[src/rtl/uart_pkg.sv]
// Shared types and defaults for the UART transmit scheduler.
package uart_pkg;

  localparam int unsigned DEF_NREQ  = 4;
  localparam int unsigned DEF_TMO_W = 16;
  localparam logic [15:0] DEF_TMO_MAX = 16'hFFFF;

  typedef enum logic [2:0] {
    ST_IDLE      = 3'd0,
    ST_LAUNCH    = 3'd1,
    ST_WAIT_ACK  = 3'd2,
    ST_WAIT_DONE = 3'd3,
    ST_GAP       = 3'd4
  } state_t;

endpackage

[src/rtl/rr_arbiter.sv]
// Combinational round-robin pick: first valid requester at or after ptr, wrapping.
module rr_arbiter
  import uart_pkg::*;
#(
  parameter int unsigned NREQ = DEF_NREQ,
  parameter int unsigned IDW  = $clog2(NREQ)
) (
  input  logic [IDW-1:0]  ptr,
  input  logic [NREQ-1:0] valid,
  output logic [IDW-1:0]  winner,
  output logic [NREQ-1:0] grant_oh,
  output logic            any
);

  always_comb begin
    int unsigned idx;
    logic [IDW-1:0] sel;
    idx      = 0;
    sel      = '0;
    winner   = '0;
    grant_oh = '0;
    any      = 1'b0;
    for (int unsigned k = 0; k < NREQ; k++) begin
      idx = 32'(ptr) + k;
      if (idx >= NREQ) idx = idx - NREQ;
      sel = IDW'(idx);
      if (!any && valid[sel]) begin
        any           = 1'b1;
        winner        = sel;
        grant_oh[sel] = 1'b1;
      end
    end
  end

endmodule

[src/rtl/uart_tx_sched.sv]
// Round-robin scheduler sharing one UART transmitter among NREQ byte requesters,
// with BUSY synchronization and a start-acknowledge timeout.
module uart_tx_sched
  import uart_pkg::*;
#(
  parameter int unsigned      NREQ    = DEF_NREQ,
  parameter int unsigned      IDW     = $clog2(NREQ),
  parameter int unsigned      TMO_W   = DEF_TMO_W,
  parameter logic [TMO_W-1:0] TMO_MAX = TMO_W'(DEF_TMO_MAX)
) (
  input  logic              CLK,
  input  logic              RESETN,
  input  logic              EN,
  input  logic [NREQ-1:0]   REQ_VALID,
  input  logic [8*NREQ-1:0] REQ_DATA,
  output logic [NREQ-1:0]   REQ_READY,
  output logic              TX_START,
  output logic [7:0]        TX_DIN,
  input  logic              TX_BUSY,
  output logic [IDW-1:0]    GRANT_ID,
  output logic              ACTIVE,
  output logic              TMO_ERR
);

  state_t             state, state_nxt;
  logic               sync1, busy_s;
  logic [IDW-1:0]     ptr, ptr_nxt;
  logic [TMO_W-1:0]   cnt, cnt_nxt;
  logic [NREQ-1:0]    ready_nxt;
  logic               start_nxt, err_nxt;
  logic [7:0]         din_nxt, win_data;
  logic [IDW-1:0]     gid_nxt, win;
  logic [NREQ-1:0]    win_oh;
  logic               win_any;

  rr_arbiter #(.NREQ(NREQ), .IDW(IDW)) u_arb (
    .ptr      (ptr),
    .valid    (REQ_VALID),
    .winner   (win),
    .grant_oh (win_oh),
    .any      (win_any)
  );

  // TX_BUSY comes from the transmitter's tick domain
  always_ff @(posedge CLK) begin
    if (!RESETN) begin
      sync1  <= 1'b0;
      busy_s <= 1'b0;
    end else begin
      sync1  <= TX_BUSY;
      busy_s <= sync1;
    end
  end

  // AND-OR mux of the winning requester's byte
  always_comb begin
    win_data = '0;
    for (int unsigned i = 0; i < NREQ; i++) begin
      win_data = win_data | (REQ_DATA[i*8 +: 8] & {8{win_oh[i]}});
    end
  end

  always_ff @(posedge CLK) begin
    if (!RESETN) begin
      state     <= ST_IDLE;
      ptr       <= '0;
      cnt       <= '0;
      REQ_READY <= '0;
      TX_START  <= 1'b0;
      TX_DIN    <= 8'h00;
      GRANT_ID  <= '0;
      ACTIVE    <= 1'b0;
      TMO_ERR   <= 1'b0;
    end else begin
      state     <= state_nxt;
      ptr       <= ptr_nxt;
      cnt       <= cnt_nxt;
      REQ_READY <= ready_nxt;
      TX_START  <= start_nxt;
      TX_DIN    <= din_nxt;
      GRANT_ID  <= gid_nxt;
      ACTIVE    <= (state_nxt != ST_IDLE);
      TMO_ERR   <= err_nxt;
    end
  end

  always_comb begin
    state_nxt = state;
    ptr_nxt   = ptr;
    cnt_nxt   = cnt;
    ready_nxt = '0;
    start_nxt = TX_START;
    din_nxt   = TX_DIN;
    gid_nxt   = GRANT_ID;
    err_nxt   = TMO_ERR;
    case (state)
      ST_IDLE: begin
        start_nxt = 1'b0;
        if (EN && win_any && !busy_s) begin
          ready_nxt = win_oh;
          din_nxt   = win_data;
          gid_nxt   = win;
          ptr_nxt   = (win == IDW'(NREQ - 1)) ? '0 : win + IDW'(1);
          state_nxt = ST_LAUNCH;
        end
      end
      ST_LAUNCH: begin
        start_nxt = 1'b1;
        cnt_nxt   = '0;
        state_nxt = ST_WAIT_ACK;
      end
      ST_WAIT_ACK: begin
        cnt_nxt = cnt + TMO_W'(1);
        if (busy_s) begin
          start_nxt = 1'b0;
          state_nxt = ST_WAIT_DONE;
        end else if (cnt == TMO_MAX) begin
          // transmitter never acknowledged: drop the byte
          start_nxt = 1'b0;
          err_nxt   = 1'b1;
          state_nxt = ST_IDLE;
        end
      end
      ST_WAIT_DONE: begin
        if (!busy_s) state_nxt = ST_GAP;
      end
      ST_GAP: begin
        state_nxt = ST_IDLE;
      end
      default: begin
        start_nxt = 1'b0;
        state_nxt = ST_IDLE;
      end
    endcase
  end

endmodule

[config.mk]
export PLATFORM = asap7
export DESIGN_NAME = uart_tx_sched
export DESIGN_NICKNAME = d
export VERILOG_FILES = /design/src/rtl/uart_pkg.sv /design/src/rtl/rr_arbiter.sv /design/src/rtl/uart_tx_sched.sv
export SDC_FILE = /design/constraint.sdc
export NUM_CORES = 1
export LEC_CHECK = 0
export ABC_AREA = 1
export BUFFER_PORTS_ARGS = -buffer_cell BUFx2_ASAP7_75t_R
export CORE_MARGIN = 1
export CORE_UTILIZATION = 50
export CORNER = WC
export DETAILED_ROUTE_END_ITERATION = 12
export PLACE_DENSITY = 0.74
export SETUP_SLACK_MARGIN = 10.0
export SYNTH_ARGS = -nofsm -noshare
export SYNTH_HDL_FRONTEND = slang
export SYNTH_SLANG_ARGS = --single-unit
[constraint.sdc]
# times in ps, capacitances in fF
create_clock -name CLK -period 561 [get_ports CLK]
set_clock_uncertainty 5 [all_clocks]
set_input_delay 56.1 -clock CLK [delete_from_list [all_inputs] [get_ports CLK]]
set_output_delay 56.1 -clock CLK [all_outputs]
set_load 2 [all_outputs]
[asap7_excerpts/config.mk]
# Some lines of asap7/config.mk
# The design's config.mk overrides what is set with ?=.
export DONT_USE_CELLS          = *x1p*_ASAP7* *xp*_ASAP7*
export DONT_USE_CELLS          += SDF* ICG*
export IO_PLACER_H             ?= M4
export IO_PLACER_V             ?= M5
export PLACE_DENSITY ?= 0.60
export MIN_ROUTING_LAYER       ?= M2
export MIN_CLK_ROUTING_LAYER   ?= M4
export MAX_ROUTING_LAYER       ?= M7
[asap7_excerpts/tech.lef]
# Some lines of asap7/lef/asap7_tech_1x_201209.lef
LAYER M1
  TYPE ROUTING ;
  DIRECTION VERTICAL ;
  PITCH 0.036 ;
  WIDTH 0.018 ;
END M1
LAYER M2
  TYPE ROUTING ;
  DIRECTION HORIZONTAL ;
  WIDTH 0.018 ;
  PITCH 0.045 0.036 ;
END M2
LAYER M3
  TYPE ROUTING ;
  DIRECTION VERTICAL ;
  PITCH 0.036 ;
  WIDTH 0.018 ;
END M3
LAYER M4
  TYPE ROUTING ;
  DIRECTION HORIZONTAL ;
  PITCH 0.048 ;
  WIDTH 0.024 ;
END M4
LAYER M5
  TYPE ROUTING ;
  DIRECTION VERTICAL ;
  PITCH 0.048 ;
  WIDTH 0.024 ;
END M5
LAYER M6
  TYPE ROUTING ;
  DIRECTION HORIZONTAL ;
  PITCH 0.064 ;
  WIDTH 0.032 ;
END M6
LAYER M7
  TYPE ROUTING ;
  DIRECTION VERTICAL ;
  PITCH 0.064 ;
  WIDTH 0.032 ;
  TYPE ROUTING ;
  DIRECTION VERTICAL ;
END M7
# Some lines of asap7/lef/asap7sc7p5t_28_R_1x_220121a.lef
SITE asap7sc7p5t
  CLASS CORE ;
  SIZE 0.054 BY 0.270 ;
END asap7sc7p5t
[asap7_excerpts/setRC.tcl]
# Some lines of asap7/setRC.tcl
# Resistance in kohm and capacitance in fF, per um of wire. Final timing uses extracted values instead.
set_layer_rc -layer M2 -resistance 4.62311E-02 -capacitance 1.84542E-01
set_layer_rc -layer M3 -resistance 3.63251E-02 -capacitance 1.53955E-01
set_layer_rc -layer M4 -resistance 2.03083E-02 -capacitance 1.89434E-01
set_layer_rc -layer M5 -resistance 1.93005E-02 -capacitance 1.71593E-01
set_layer_rc -layer M6 -resistance 1.18619E-02 -capacitance 1.76146E-01
set_layer_rc -layer M7 -resistance 1.25311E-02 -capacitance 1.47030E-01
set_wire_rc -signal -resistance 3.23151E-02 -capacitance 1.73323E-01
set_wire_rc -clock -resistance 5.13971E-02 -capacitance 1.44549E-01
[asap7_excerpts/cells.lib]
/* Parts of the Liberty data used for synthesis and timing (excerpt, values as in the source).
   Cells: for some kinds of gate, the type with the most instances after synthesis of run 1. Some
   cells of the worst setup path after layout of run 1 are included. Delay tables are given for some
   arcs of that path, cut to the rows and columns near its slews and loads. The other tables are
   samples, cut to their first index points. All files have the units and conditions of the first.
   Other cells, attributes and tables are omitted. */
/* asap7/lib/NLDM/asap7sc7p5t_AO_RVT_SS_nldm_211120.lib.gz */
library (asap7sc7p5t_AO_RVT_SS_nldm_211120) {
  delay_model : table_lookup;
  capacitive_load_unit (1,ff);
  leakage_power_unit : "1pW";
  time_unit : "1ps";
  voltage_unit : "1V";
  nom_temperature : 100;
  nom_voltage : 0.63;
  operating_conditions (PVT_0P63V_100C) {
    process : 1;
    temperature : 100;
    voltage : 0.63;
  }
  lu_table_template (delay_template_7x7_x1) {
    variable_1 : input_net_transition;
    variable_2 : total_output_net_capacitance;
  }
  cell (AOI21x1_ASAP7_75t_R) {
    area : 0.11664;
    pin (Y) {
      direction : output;
      function : "(!A1 * !B) + (!A2 * !B)";
      timing () {
        related_pin : "A2";
        timing_sense : negative_unate;
        timing_type : combinational;
        cell_rise (delay_template_7x7_x1) {
          index_1 ("10, 20, 40");
          index_2 ("0.36, 0.72");
          values ( \
            "13.9075, 16.2542", \
            "16.424, 18.8221", \
            "19.9613, 22.8421" \
          );
        }
      }
    }
    pin (A1) {
      direction : input;
      capacitance : 1.02945;
    }
    pin (A2) {
      direction : input;
      capacitance : 0.885352;
    }
    pin (B) {
      direction : input;
      capacitance : 1.06635;
    }
  }
}
/* asap7/lib/NLDM/asap7sc7p5t_INVBUF_RVT_SS_nldm_220122.lib.gz */
library (asap7sc7p5t_INVBUF_RVT_SS_nldm_211120) {
  lu_table_template (delay_template_7x7_x1) {
    variable_1 : input_net_transition;
    variable_2 : total_output_net_capacitance;
  }
  cell (BUFx5_ASAP7_75t_R) {
    area : 0.11664;
    pin (Y) {
      direction : output;
      function : "A";
      timing () {
        related_pin : "A";
        timing_sense : positive_unate;
        timing_type : combinational;
        cell_rise (delay_template_7x7_x1) {
          index_1 ("10, 20, 40, 80");
          index_2 ("11.52, 23.04");
          values ( \
            "43.3226, 58.7271", \
            "46.9671, 62.3633", \
            "54.3729, 69.5564", \
            "66.8508, 82.1981" \
          );
        }
      }
    }
    pin (A) {
      direction : input;
      capacitance : 0.587514;
    }
  }
  cell (INVx1_ASAP7_75t_R) {
    area : 0.04374;
    leakage_power () {
      value : 707.158;
    }
    pin (Y) {
      direction : output;
      function : "!A";
    }
    pin (A) {
      direction : input;
      capacitance : 0.578766;
    }
  }
}
/* asap7/lib/NLDM/asap7sc7p5t_OA_RVT_SS_nldm_211120.lib.gz */
library (asap7sc7p5t_OA_RVT_SS_nldm_211120) {
  lu_table_template (delay_template_7x7_x1) {
    variable_1 : input_net_transition;
    variable_2 : total_output_net_capacitance;
  }
  power_lut_template (power_template_7x7_x1) {
    variable_1 : input_transition_time;
    variable_2 : total_output_net_capacitance;
  }
  cell (OAI21x1_ASAP7_75t_R) {
    area : 0.11664;
    leakage_power () {
      value : 1909.21;
    }
    pin (Y) {
      direction : output;
      function : "(!A1 * !A2) + (!B)";
      timing () {
        related_pin : "A2";
        timing_sense : negative_unate;
        timing_type : combinational;
        cell_rise (delay_template_7x7_x1) {
          index_1 ("20, 40, 80, 160");
          index_2 ("0.72, 1.44");
          values ( \
            "18.913, 23.5581", \
            "23.016, 28.2691", \
            "28.5238, 35.1494", \
            "35.9965, 44.2445" \
          );
        }
      }
      internal_power () {
        related_pin : "B";
        when : "(!A1 * A2)";
        rise_power (power_template_7x7_x1) {
          index_1 ("5, 10, 20");
          index_2 ("0.72, 1.44, 2.88");
          values ( \
            "0.260313, 0.26357, 0.266428", \
            "0.255686, 0.258936, 0.263544", \
            "0.249446, 0.253824, 0.256895" \
          );
        }
      }
    }
    pin (A1) {
      direction : input;
      capacitance : 1.02824;
    }
    pin (A2) {
      direction : input;
      capacitance : 0.874367;
    }
    pin (B) {
      direction : input;
      capacitance : 1.16756;
    }
  }
}
/* asap7/lib/NLDM/asap7sc7p5t_SEQ_RVT_SS_nldm_220123.lib */
library (asap7sc7p5t_SEQ_RVT_SS_nldm_220123) {
  lu_table_template (delay_template_7x7) {
    variable_1 : input_net_transition;
    variable_2 : total_output_net_capacitance;
  }
  cell (DFFHQNx1_ASAP7_75t_R) {
    area : 0.2916;
    pin (QN) {
      direction : output;
      function : "IQN";
      timing () {
        related_pin : "CLK";
        timing_sense : non_unate;
        timing_type : rising_edge;
        cell_rise (delay_template_7x7) {
          index_1 ("40, 80");
          index_2 ("0.72, 1.44");
          values ( \
            "81.1795, 88.81", \
            "91.51, 99.1698" \
          );
        }
      }
    }
    pin (CLK) {
      direction : input;
      capacitance : 0.446638;
    }
    pin (D) {
      direction : input;
      capacitance : 0.524726;
    }
    ff (IQN,IQNN) {
      clocked_on : "CLK";
      next_state : "!D";
    }
  }
}
/* asap7/lib/NLDM/asap7sc7p5t_SIMPLE_RVT_SS_nldm_211120.lib.gz */
library (asap7sc7p5t_SIMPLE_RVT_SS_nldm_211120) {
  lu_table_template (delay_template_7x7_x1) {
    variable_1 : input_net_transition;
    variable_2 : total_output_net_capacitance;
  }
  cell (NAND2x1_ASAP7_75t_R) {
    area : 0.08748;
    pin (Y) {
      direction : output;
      function : "(!A) + (!B)";
      timing () {
        related_pin : "B";
        timing_sense : negative_unate;
        timing_type : combinational;
        cell_rise (delay_template_7x7_x1) {
          index_1 ("20, 40");
          index_2 ("0.72, 1.44, 2.88");
          values ( \
            "17.548, 22.3197, 31.8669", \
            "23.1055, 29.3877, 39.2225" \
          );
        }
      }
    }
    pin (A) {
      direction : input;
      capacitance : 0.924899;
    }
    pin (B) {
      direction : input;
      capacitance : 0.924444;
    }
  }
  cell (NOR2x1_ASAP7_75t_R) {
    area : 0.08748;
    leakage_power () {
      value : 1352.53;
    }
    pin (Y) {
      direction : output;
      function : "(!A * !B)";
      timing () {
        related_pin : "A";
        timing_sense : negative_unate;
        timing_type : combinational;
        cell_fall (delay_template_7x7_x1) {
          index_1 ("40, 80, 160");
          index_2 ("0.72, 1.44");
          values ( \
            "23.6587, 28.3449", \
            "32.5823, 38.8807", \
            "45.3184, 54.0087" \
          );
        }
      }
    }
    pin (A) {
      direction : input;
      capacitance : 0.940205;
    }
    pin (B) {
      direction : input;
      capacitance : 0.955654;
    }
  }
}
The excerpt's cells in the synthesized netlist of run 1:

Instances and area
* INVx1: count 58, area of all instances 2.537 µm²
* NOR2x1: count 42, area of all instances 3.674 µm²
* OAI21x1: count 41, area of all instances 4.782 µm²
* DFFHQNx1: count 40, area of all instances 11.664 µm²
* NAND2x1: count 36, area of all instances 3.149 µm²
* AOI21x1: count 20, area of all instances 2.333 µm²
* other types (32): count 121, area of all instances 13.312 µm²
* all cells: count 358, area of all instances 41.451 µm²

Slew, load and delay along the final worst setup path of run 1:

Extracted parasitics: loads include the wires, and delays are computed at the effective capacitance, not at the whole load.

* path type: register to register
* clock arrival at the launching flip-flop: 79.9 ps

Arc by arc
* DFFHQNx1: pins CLK -> QN, edges rise -> rise, wire delay to the input 0.0 ps, input slew 56.8 ps, load capacitance 0.71 fF, cell delay 85.4 ps
* BUFx5: pins A -> Y, edges rise -> rise, wire delay to the input 0.1 ps, input slew 27.2 ps, load capacitance 16.26 fF, cell delay 54.8 ps
* INVx5: pins A -> Y, edges rise -> fall, wire delay to the input 2.7 ps, input slew 58.0 ps, load capacitance 12.86 fF, cell delay 34.6 ps
* NAND2x1: pins B -> Y, edges fall -> rise, wire delay to the input 0.9 ps, input slew 39.9 ps, load capacitance 2.02 fF, cell delay 33.2 ps
* AOI21x1: pins A2 -> Y, edges rise -> fall, wire delay to the input 0.1 ps, input slew 41.5 ps, load capacitance 3.03 fF, cell delay 30.5 ps
* NOR2x2: pins A -> Y, edges fall -> rise, wire delay to the input 0.2 ps, input slew 48.0 ps, load capacitance 7.55 fF, cell delay 44.3 ps
* OAI21x1: pins B -> Y, edges rise -> fall, wire delay to the input 1.4 ps, input slew 65.3 ps, load capacitance 1.21 fF, cell delay 29.1 ps
* OAI21x1: pins A2 -> Y, edges fall -> rise, wire delay to the input 0.1 ps, input slew 30.6 ps, load capacitance 1.36 fF, cell delay 25.5 ps
* NOR3x1: pins C -> Y, edges rise -> fall, wire delay to the input 0.1 ps, input slew 33.1 ps, load capacitance 10.57 fF, cell delay 74.1 ps
* OAI21x1: pins A2 -> Y, edges fall -> rise, wire delay to the input 2.2 ps, input slew 127.0 ps, load capacitance 0.97 fF, cell delay 35.5 ps
* NOR2x1: pins A -> Y, edges rise -> fall, wire delay to the input 0.1 ps, input slew 45.4 ps, load capacitance 1.10 fF, cell delay 27.4 ps
* AOI21x1: pins A2 -> Y, edges fall -> rise, wire delay to the input 0.1 ps, input slew 25.8 ps, load capacitance 0.60 fF, cell delay 19.1 ps

* arrival: 581.8 ps
* required time: 614.4 ps
* slack: 32.6 ps

==> run_results.csv, run 1 <==
group,metric,value,unit
clock_network,clk_latency,81,ps
drt,drtPass1Iterations,3,
die,initial_core_util,51.28,%
synth,avgSynthCellArea,0.1158,µm²
clock_network,cts_sinks,40,
drt,viasPerCell,6.166,
synth,ys_seq_area_share,28.14,%
clock_network,cts_buffer_depth,2,
synth,async_reset_ff_share,0,%
pwr,power_leakage,0.5466,µW
global_routing,grt_max_degree,21,
cells_and_area,layout-drive-gt1-share,31.35,%
cells_and_area,n_fill_cell,458,
sta,rsz0062_at_grt,"no",
worst_setup_path,slowest_delay,85,ps
worst_setup_path,ff2ff_path_depth,11,
sta,slew_viol_final,0,
place,hpwl,612.4,µm
place,io_buffers,56,
synth,ys_seq_elements,40,
die,die_area,123.3,µm²
sta,fin_crit_sh,94.19,%
sta,min_period,528.4,ps
drt,drcViolationCount,0,
drt,drt-initial-drc-count,68,
sta,setup-tns-final,0,ps
global_routing,grtUsageTotal,7.903,%
drt,ant_nets,0,
synth,synthCells,358,
clock_network,path_clk_slew,57,ps
synth,ys.flop_type,"DFFHQNx1",
global_routing,grt_overflow,0,
die,core_area,80.83,µm²
die,chipHeight,11.11,µm
job,cap_viol_max_count,0,
worst_setup_path,worstPathMaxFanout,16,
synth,synthTopCellsByArea,"DFFHQNx1 (28%), OAI21x1 (12%), NOR2x1 (8.9%)",
synth,synth_area_leader_cell,"DFFHQNx1",
sta,hold_slack,13.44,ps
global_routing,grt_pass1_vias,2897,
clock_network,cts_tree,"built",
hold_path,hp-class,"in -> reg",
clock_network,numCtsBuffers,5,
worst_setup_path,cpMostUsedCell,"OAI21x1",
worst_setup_path,cp-start-kind,"flop",
global_routing,grt_pass1_wl,1.285,mm
die,die_w,11.11,µm
place,gp_congestion,0.5485,
drt,routed_wl,755,µm
outcome,status,"completed",
worst_setup_path,criticalPathCategory,"reg -> reg",
synth,synth_warnings,1,
die,io_pins,57,
worst_setup_path,crit_path_end_kind,"flop",
pwr,peakVddDrop,0.001989,V
synth,ys_types,38,
die,core.rowCount,33,
hold_path,worstHoldPathCells,5,
cells_and_area,syn_to_final_growth,15.65,%
cells_and_area,most-common-layout-cells,"BUFx2 (77), INVx1 (58), NOR2x1 (42)",
synth,synth_top_area_share,28.14,%
worst_setup_path,worstPathCellList,"BUFx5 > INVx5 > NAND2x1 > AOI21x1 > NOR2x2 > OAI21x1 > OAI21x1 > NOR3x1 > OAI21x1 > NOR2x1 > AOI21x1",
worst_setup_path,slowest_stage,"DFFHQNx1",
cells_and_area,finalNetCount,460,
worst_setup_path,arrival,582,ps
sta,setup_viol,0,
sta,hold_violations,0,
drt,vias,3003,
cells_and_area,diodes,0,
clock_network,root_buffer,"BUFx2",
cells_and_area,final_common_cell,"BUFx2",
synth,synth_nets,398,
pwr,totalPowerFinal,259.0,µW
sta,fmax,1.893,GHz
worst_setup_path,crit_required,614,ps
synth,synth.cell_area,41.45,µm²
pwr,powerDensity,5404,nW/µm²
sta,worst_slew_pin_slew,271.1,ps
clock_network,cts_htree_levels,2,
drt,wl_per_cell,1.550,µm
sta,slew_headroom,15.29,%
==> flip-flops by register name (all words and copies together) (netlist names) <==
name,cells
cnt,16
busy_s,1
GRANT_ID,2
TMO_ERR,1
state,3
ptr,2
REQ_READY,4
sync1,1
ACTIVE,1
TX_DIN,8
TX_START,1
==> logic make-up after synthesis <==
logic type,share of synthesized area [%]
buf+inv,12.17
simple gates,30.36
flops,28.14
xor+xnor,0.7738
compound gates,28.56
==> path summary, 6_finish.rpt <==
path | start | endpoint | slack (ps)
max | ptr[0] | TX_DIN[6] | 33
min | REQ_DATA[1] | TX_DIN[1] | 13
max reg2reg | ptr[0] | TX_DIN[6] | 33
min reg2reg | sync1 | busy_s | 66
==> cell usage after synthesis, drive strengths merged (4+ instances only) <==
library cell   n
AND2          11
AND3          15
AO21          13
AOI21         20
AOI211         4
BUF           21
DFFHQN        40
INV           62
NAND2         40
NOR2          48
NOR3           4
OA21          13
OA211          7
OAI21         41
==> worst max-delay path: cells and delay by family (launching register included) <==
family	cells	cell delay (ps)
AOI/OAI and AO/OA	5	140
buffers and inverters	2	89
DFF	1	85
and+or+nand+nor	4	179
==> report_power, final <==
group / leakage (µW) / internal [µW] / switching (µW)
sequential: 0.105 / 76.5 / 3.92
combinational: 0.424 / 50.4 / 81.1
clock: 0.0174 / 25.0 / 21.7
total: 0.547 / 152 / 107
==> routing by layer <==
metal	routed length [µm]	up-vias	part of all wire, %	GRT usage (%)
M7	0	-	0	0
M6	0	0	0	0
M5	19	0	2.5	1.809
M4	76	22	10	3.647
M3	358	141	47	15.48
M2	301	1566	40	17.55
M1	-	1274	-	-
==> metrics by stage <==
step	cells	setup slack, ps	util, %	cell area, µm²
global placement	466	38.23	56.71	45.84
global route	487	10.46	59.31	47.94
detailed placement	466	25.55	56.71	45.84
finish	487	32.61	59.31	47.94
CTS	483	20.26	58.75	47.49
floorplan	358	65.91	-	41.45
==> layout make-up <==
type	count	area, µm²	share of cell area, %
timing repair buffer	75	5.613	11.71
inverter	62	2.858	5.961
multi-input combinational	236	24.89	51.92
clock buffer	8	0.9914	2.068
tap	66	1.925	4.015
sequential	40	11.66	24.33
==> repair_timing <==
action / 4_1_cts / 5_1_grt
hold buffers: 9 / 0
setup buffers: 0 / 3
endpoints found under the setup margin: 0 / 7
endpoints found under the hold margin: 9 / 0
resized for setup: 0 / 1
Power figures use the tool's default switching activity.
==> run 2: changes to the inputs <==
- PLACE_DENSITY: 0.74 -> unset
- PLACE_DENSITY_LB_ADDON: unset -> 0.08
==> run_results.csv, run 2 (synthesis gave the netlist of run 1 again) <==
group,metric,value,unit
drt,drt-initial-drc-count,48,
global_routing,grtUsageTotal,8.015,%
sta,worst_slack,33.81,ps
sta,min_period,527.2,ps
sta,fin_crit_sh,93.97,%
place,post-place-ws,7.792,ps
hold_path,hp-class,"in -> reg",
worst_setup_path,worstPathMaxFanout,10,
drt,drcViolationCount,0,
drt,routed_wl,760,µm
pwr,powerDensity,5208,nW/µm²
place,io_buffers,56,
drt,ant_nets,0,
cells_and_area,top_register,"cnt",
cells_and_area,layout-drive-gt1-share,31.35,%
sta,hold_violations,0,
pwr,peakVddDrop,0.001375,V
cells_and_area,finalNetCount,460,
place,gp_congestion,0.5369,
clock_network,numCtsBuffers,5,
cells_and_area,largest_registers,"cnt x16, TX_DIN x8, REQ_READY x4",
sta,hold_slack,11.18,ps
die,core.rowCount,33,
die,io_pins,57,
die,initial_core_util,51.28,%
clock_network,path_clk_slew,61,ps
worst_setup_path,arrival,581,ps
die,die_area,123.3,µm²
clock_network,cts_htree_levels,2,
clock_network,clk_latency,80,ps
drt,drtPass1Iterations,3,
worst_setup_path,cp-start-kind,"flop",
clock_network,cts_tree,"built",
global_routing,grt_overflow,0,
sta,slew_viol_final,0,
drt,viasPerCell,6.177,
sta,setup-tns-final,0,ps
cells_and_area,largest_register_ffs,16,
sta,worst_slew_pin_slew,176.5,ps
drt,vias,3008,
outcome,status,"completed",
worst_setup_path,criticalPathCategory,"reg -> reg",
worst_setup_path,crit_path_end_kind,"flop",
cells_and_area,most-common-layout-cells,"BUFx2 (77), INVx1 (58), NOR2x1 (42)",
clock_network,cts_buffer_depth,2,
sta,slew_headroom,44.85,%
global_routing,grt_max_degree,21,
drt,wl_per_cell,1.561,µm
pwr,power_leakage,0.5358,µW
die,chipHeight,11.11,µm
global_routing,grt_pass1_wl,1.292,mm
clock_network,cts_sinks,40,
die,die_w,11.11,µm
sta,fmax,1.897,GHz
sta,rsz0062_at_grt,"no",
cells_and_area,syn_to_final_growth,14.81,%
die,core_area,80.83,µm²
place,hpwl,614.9,µm
worst_setup_path,crit_required,615,ps
sta,setup_viol,0,
cells_and_area,diodes,0,
global_routing,grt_pass1_vias,3025,
cells_and_area,final_common_cell,"BUFx2",
job,cap_viol_max_count,0,
clock_network,root_buffer,"BUFx2",
==> run 2: path summary, 6_finish.rpt <==
kind | start | slack, ps | cells after the start | to
worst max-delay path | ptr[1] | 34 | 9 | TX_DIN[2]
worst min-delay path | REQ_DATA[1] | 11 | 5 | TX_DIN[1]
worst max register to register | ptr[1] | 34 | 9 | TX_DIN[2]
worst min register to register | sync1 | 61 | 1 | busy_s
==> run 2: cell type report <==
cell class	count	area, µm²
fill	479	33.24
sequential	40	11.66
tap	66	1.925
clock inverter	1	0.07290
multi-input combinational	235	24.74
clock buffer	7	0.5978
inverter	62	2.872
timing repair buffer	76	5.715
==> run 2: where the power goes <==
part	switching, µW	leakage, µW	internal (µW)
sequential	4.26	0.105	76.5
combinational	80.2	0.421	51.4
clock	22.2	0.00955	12.8
==> run 2: stage by stage <==
step	power (µW)	cell area [µm²]	utilization, %	std cells
after floorplan	195.4	41.45	-	358
after global placement	209.5	45.80	56.66	466
after detailed placement	210.1	45.80	56.66	466
after CTS	248.0	47.39	58.62	485
after global routing	257.9	47.59	58.87	487
final	247.8	47.59	58.87	487
==> run 2: repair_timing <==
action / in CTS / in global routing
endpoints found under the hold margin: 9 / 0
setup buffers: 2 / 2
pin swaps: 1 / 2
gates resized for setup: 1 / 4
hold buffers: 9 / 0
endpoints found under the setup margin: 2 / 10
==> run 2: worst max-delay path, cell delays in order, from the launching register on <==
cell and delay (ps):
DFFHQNx1 140, XOR2x2 89, NAND2x1 27, NAND2x2 31, INVx3 21, NOR3x1 27
NOR3x1 76, OAI21x1 36, NOR2x1 28, AOI21x1 19
==> run 2: per-layer routing <==
metal  vias up  share of wire (%)  wire, µm  GRT usage, %
M7           -                  0         0             0
M6           0                  0         0             0
M2        1582                 38       289         16.71
M3         121                 50       383         16.88
M1        1273                  -         -             -
M5           0                3.9        30         2.560
M4          32                7.4        56         2.628
==> run 3: changes to the inputs <==
- clock period: 561 -> 535 ps (I/O delays scaled with it)
==> run_results.csv, run 3 (synthesis gave the netlist of run 1 again) <==
group,metric,value,unit
clock_network,numCtsBuffers,5,
cells_and_area,syn_to_final_growth,17.27,%
outcome,status,"completed",
die,io_pins,57,
sta,worst_slew_pin_slew,216.3,ps
worst_setup_path,crit_path_end_kind,"flop",
drt,ant_nets,0,
die,core.rowCount,33,
clock_network,clk_latency,86,ps
worst_setup_path,crit_required,594,ps
global_routing,grt_overflow,0,
pwr,p_comb_share,51.5,%
cells_and_area,final_common_cell,"BUFx2",
pwr,internal_power,161.5,µW
pwr,power_leakage,0.5577,µW
cells_and_area,fin_area,48.61,µm²
global_routing,grt_pass1_vias,3043,
die,die_area,123.3,µm²
cells_and_area,most-common-layout-cells,"BUFx2 (80), INVx1 (58), NOR2x1 (42)",
worst_setup_path,reg2reg_to,"ptr[1]",
drt,drcViolationCount,0,
clock_network,cts_tree,"built",
clock_network,cts_buffer_depth,2,
pwr,peakVddDrop,0.002080,V
clock_network,cts_sinks,40,
place,hpwl,612.6,µm
sta,slew_headroom,32.41,%
worst_setup_path,worstPathMaxFanout,12,
hold_path,hp-class,"in -> reg",
sta,setup_viol,0,
sta,slew_viol_final,0,
place,placed_cell_area,46.04,µm²
worst_setup_path,r2r-start,"ptr[0]",
die,die_w,11.11,µm
global_routing,grt_pass1_wl,1.330,mm
hold_path,hold_end,"TX_DIN[0]",
global_routing,grt_max_degree,21,
cells_and_area,top_register,"cnt",
place,io_buffers,56,
worst_setup_path,arrival,563,ps
sta,setup-tns-final,0,ps
worst_setup_path,reg2reg_slack,31,ps
worst_setup_path,ff2ff_path_depth,11,
cells_and_area,seqCellArea,11.66,µm²
cells_and_area,largest_registers,"cnt x16, TX_DIN x8, REQ_READY x4",
drt,vias,3069,
drt,drt-initial-drc-count,33,
pwr,switchingPower,116.1,µW
place,dp.cells,468,
sta,min_period,503.6,ps
worst_setup_path,criticalPathCategory,"reg -> reg",
global_routing,grtUsageTotal,8.207,%
drt,wl_m2,293,µm
drt,routed_wl,775,µm
cells_and_area,final_core_util,60.14,%
drt,wl_m4,72,µm
place,gp_congestion,0.5297,
cells_and_area,fin_cells,494,
clock_network,path_clk_slew,70,ps
die,chipHeight,11.11,µm
cells_and_area,n_fill_cell,466,
drt,drtPass1Iterations,3,
drt,viasPerCell,6.213,
drt,wl_m3,378,µm
job,cap_viol_max_count,0,
worst_setup_path,cp-start-kind,"flop",
cells_and_area,diodes,0,
cells_and_area,finalNetCount,467,
pwr,clkPwrFrac,18.1,%
sta,fin_crit_sh,94.13,%
cells_and_area,layout-drive-gt1-share,32.71,%
sta,fmax,1.986,GHz
cells_and_area,largest_register_ffs,16,
sta,rsz0062_at_grt,"yes",
pwr,p_seq_share,30.4,%
hold_path,min_from,"REQ_DATA[0]",
die,initial_core_util,51.28,%
hold_path,worstHoldPathCells,5,
pwr,powerDensity,5722,nW/µm²
cells_and_area,multi_input_area,24.87,µm²
clock_network,cts_htree_levels,2,
drt,wl_per_cell,1.569,µm
clock_network,root_buffer,"BUFx2",
sta,hold_violations,0,
pwr,sw_frac_of_total,41.74,%
die,core_area,80.83,µm²
[run 3: changes by cell type in the layout (fill, tap and decap cells not counted)]
cell / change
BUFx3: +4
BUFx4f: -2
INVx6: +1
NOR3x1: -1
BUFx24: +1
NOR3x2: +1
BUFx2: +3
[run 3: area by class of cell]
cell class,instances,area share [%]
clock buffer,6,1.650
clock inverter,2,0.3899
inverter,62,5.909
multi-input combinational,235,51.17
sequential,40,24.00
tap,66,3.959
timing repair buffer,83,12.93
[run 3: power groups by stage]
stage	Clock, µW	Combinational, µW	Sequential, µW
2_1_floorplan	0	118	86.5
3_3_place_gp	0	134	87.5
3_5_place_dp	0	134	87.5
4_1_cts	51.5	141	84.6
5_1_grt	53.4	151	85.1
6_report	50.3	143	84.5
[run 3: worst max-delay path by stage]
stage	to	start
final	ptr[1]	ptr[0]
after global routing	ptr[1]	ptr[0]
after CTS	TX_DIN[1]	ptr[0]
after detailed placement	ptr[1]	ptr[0]
after global placement	ptr[1]	ptr[0]
after floorplan	REQ_READY[3]	ptr[0]
[run 3: through the flow]
stage          hold WS (ps)  total power [µW]  setup slack (ps)
2_1_floorplan         51.85             204.9             39.91
3_3_place_gp          66.98             221.7             19.63
3_5_place_dp          68.62             221.9             6.244
4_1_cts               1.687             277.0             12.31
5_1_grt              0.5887             289.7             6.508
6_report              3.924             278.1             31.39
[run 3: repair_timing]
action                     CTS  global route
pin swaps                    3             1
hold endpoints to repair     9             0
hold buffers                 9             0
resized for setup            1             1
setup buffers                4             5
setup endpoints to repair    8             9
[run 3: layer usage]
layer	track usage (%)	part of all wire [%]
M2	17.83	38
M3	16.31	49
M4	3.252	9.3
M5	2.560	3.9
M6	0	0
M7	0	0
[run 3: worst max-delay path: stages, from the launching register on]
cell and delay (ps):
DFFHQNx1 95, BUFx6f 43, BUFx3 37, AND2x2 34, NOR2x1 18, NAND2x1 23
AOI21x1 44, NAND3x1 32, NAND2x2 51, NOR2x1 40, NAND2x1 22, OA21x2 37
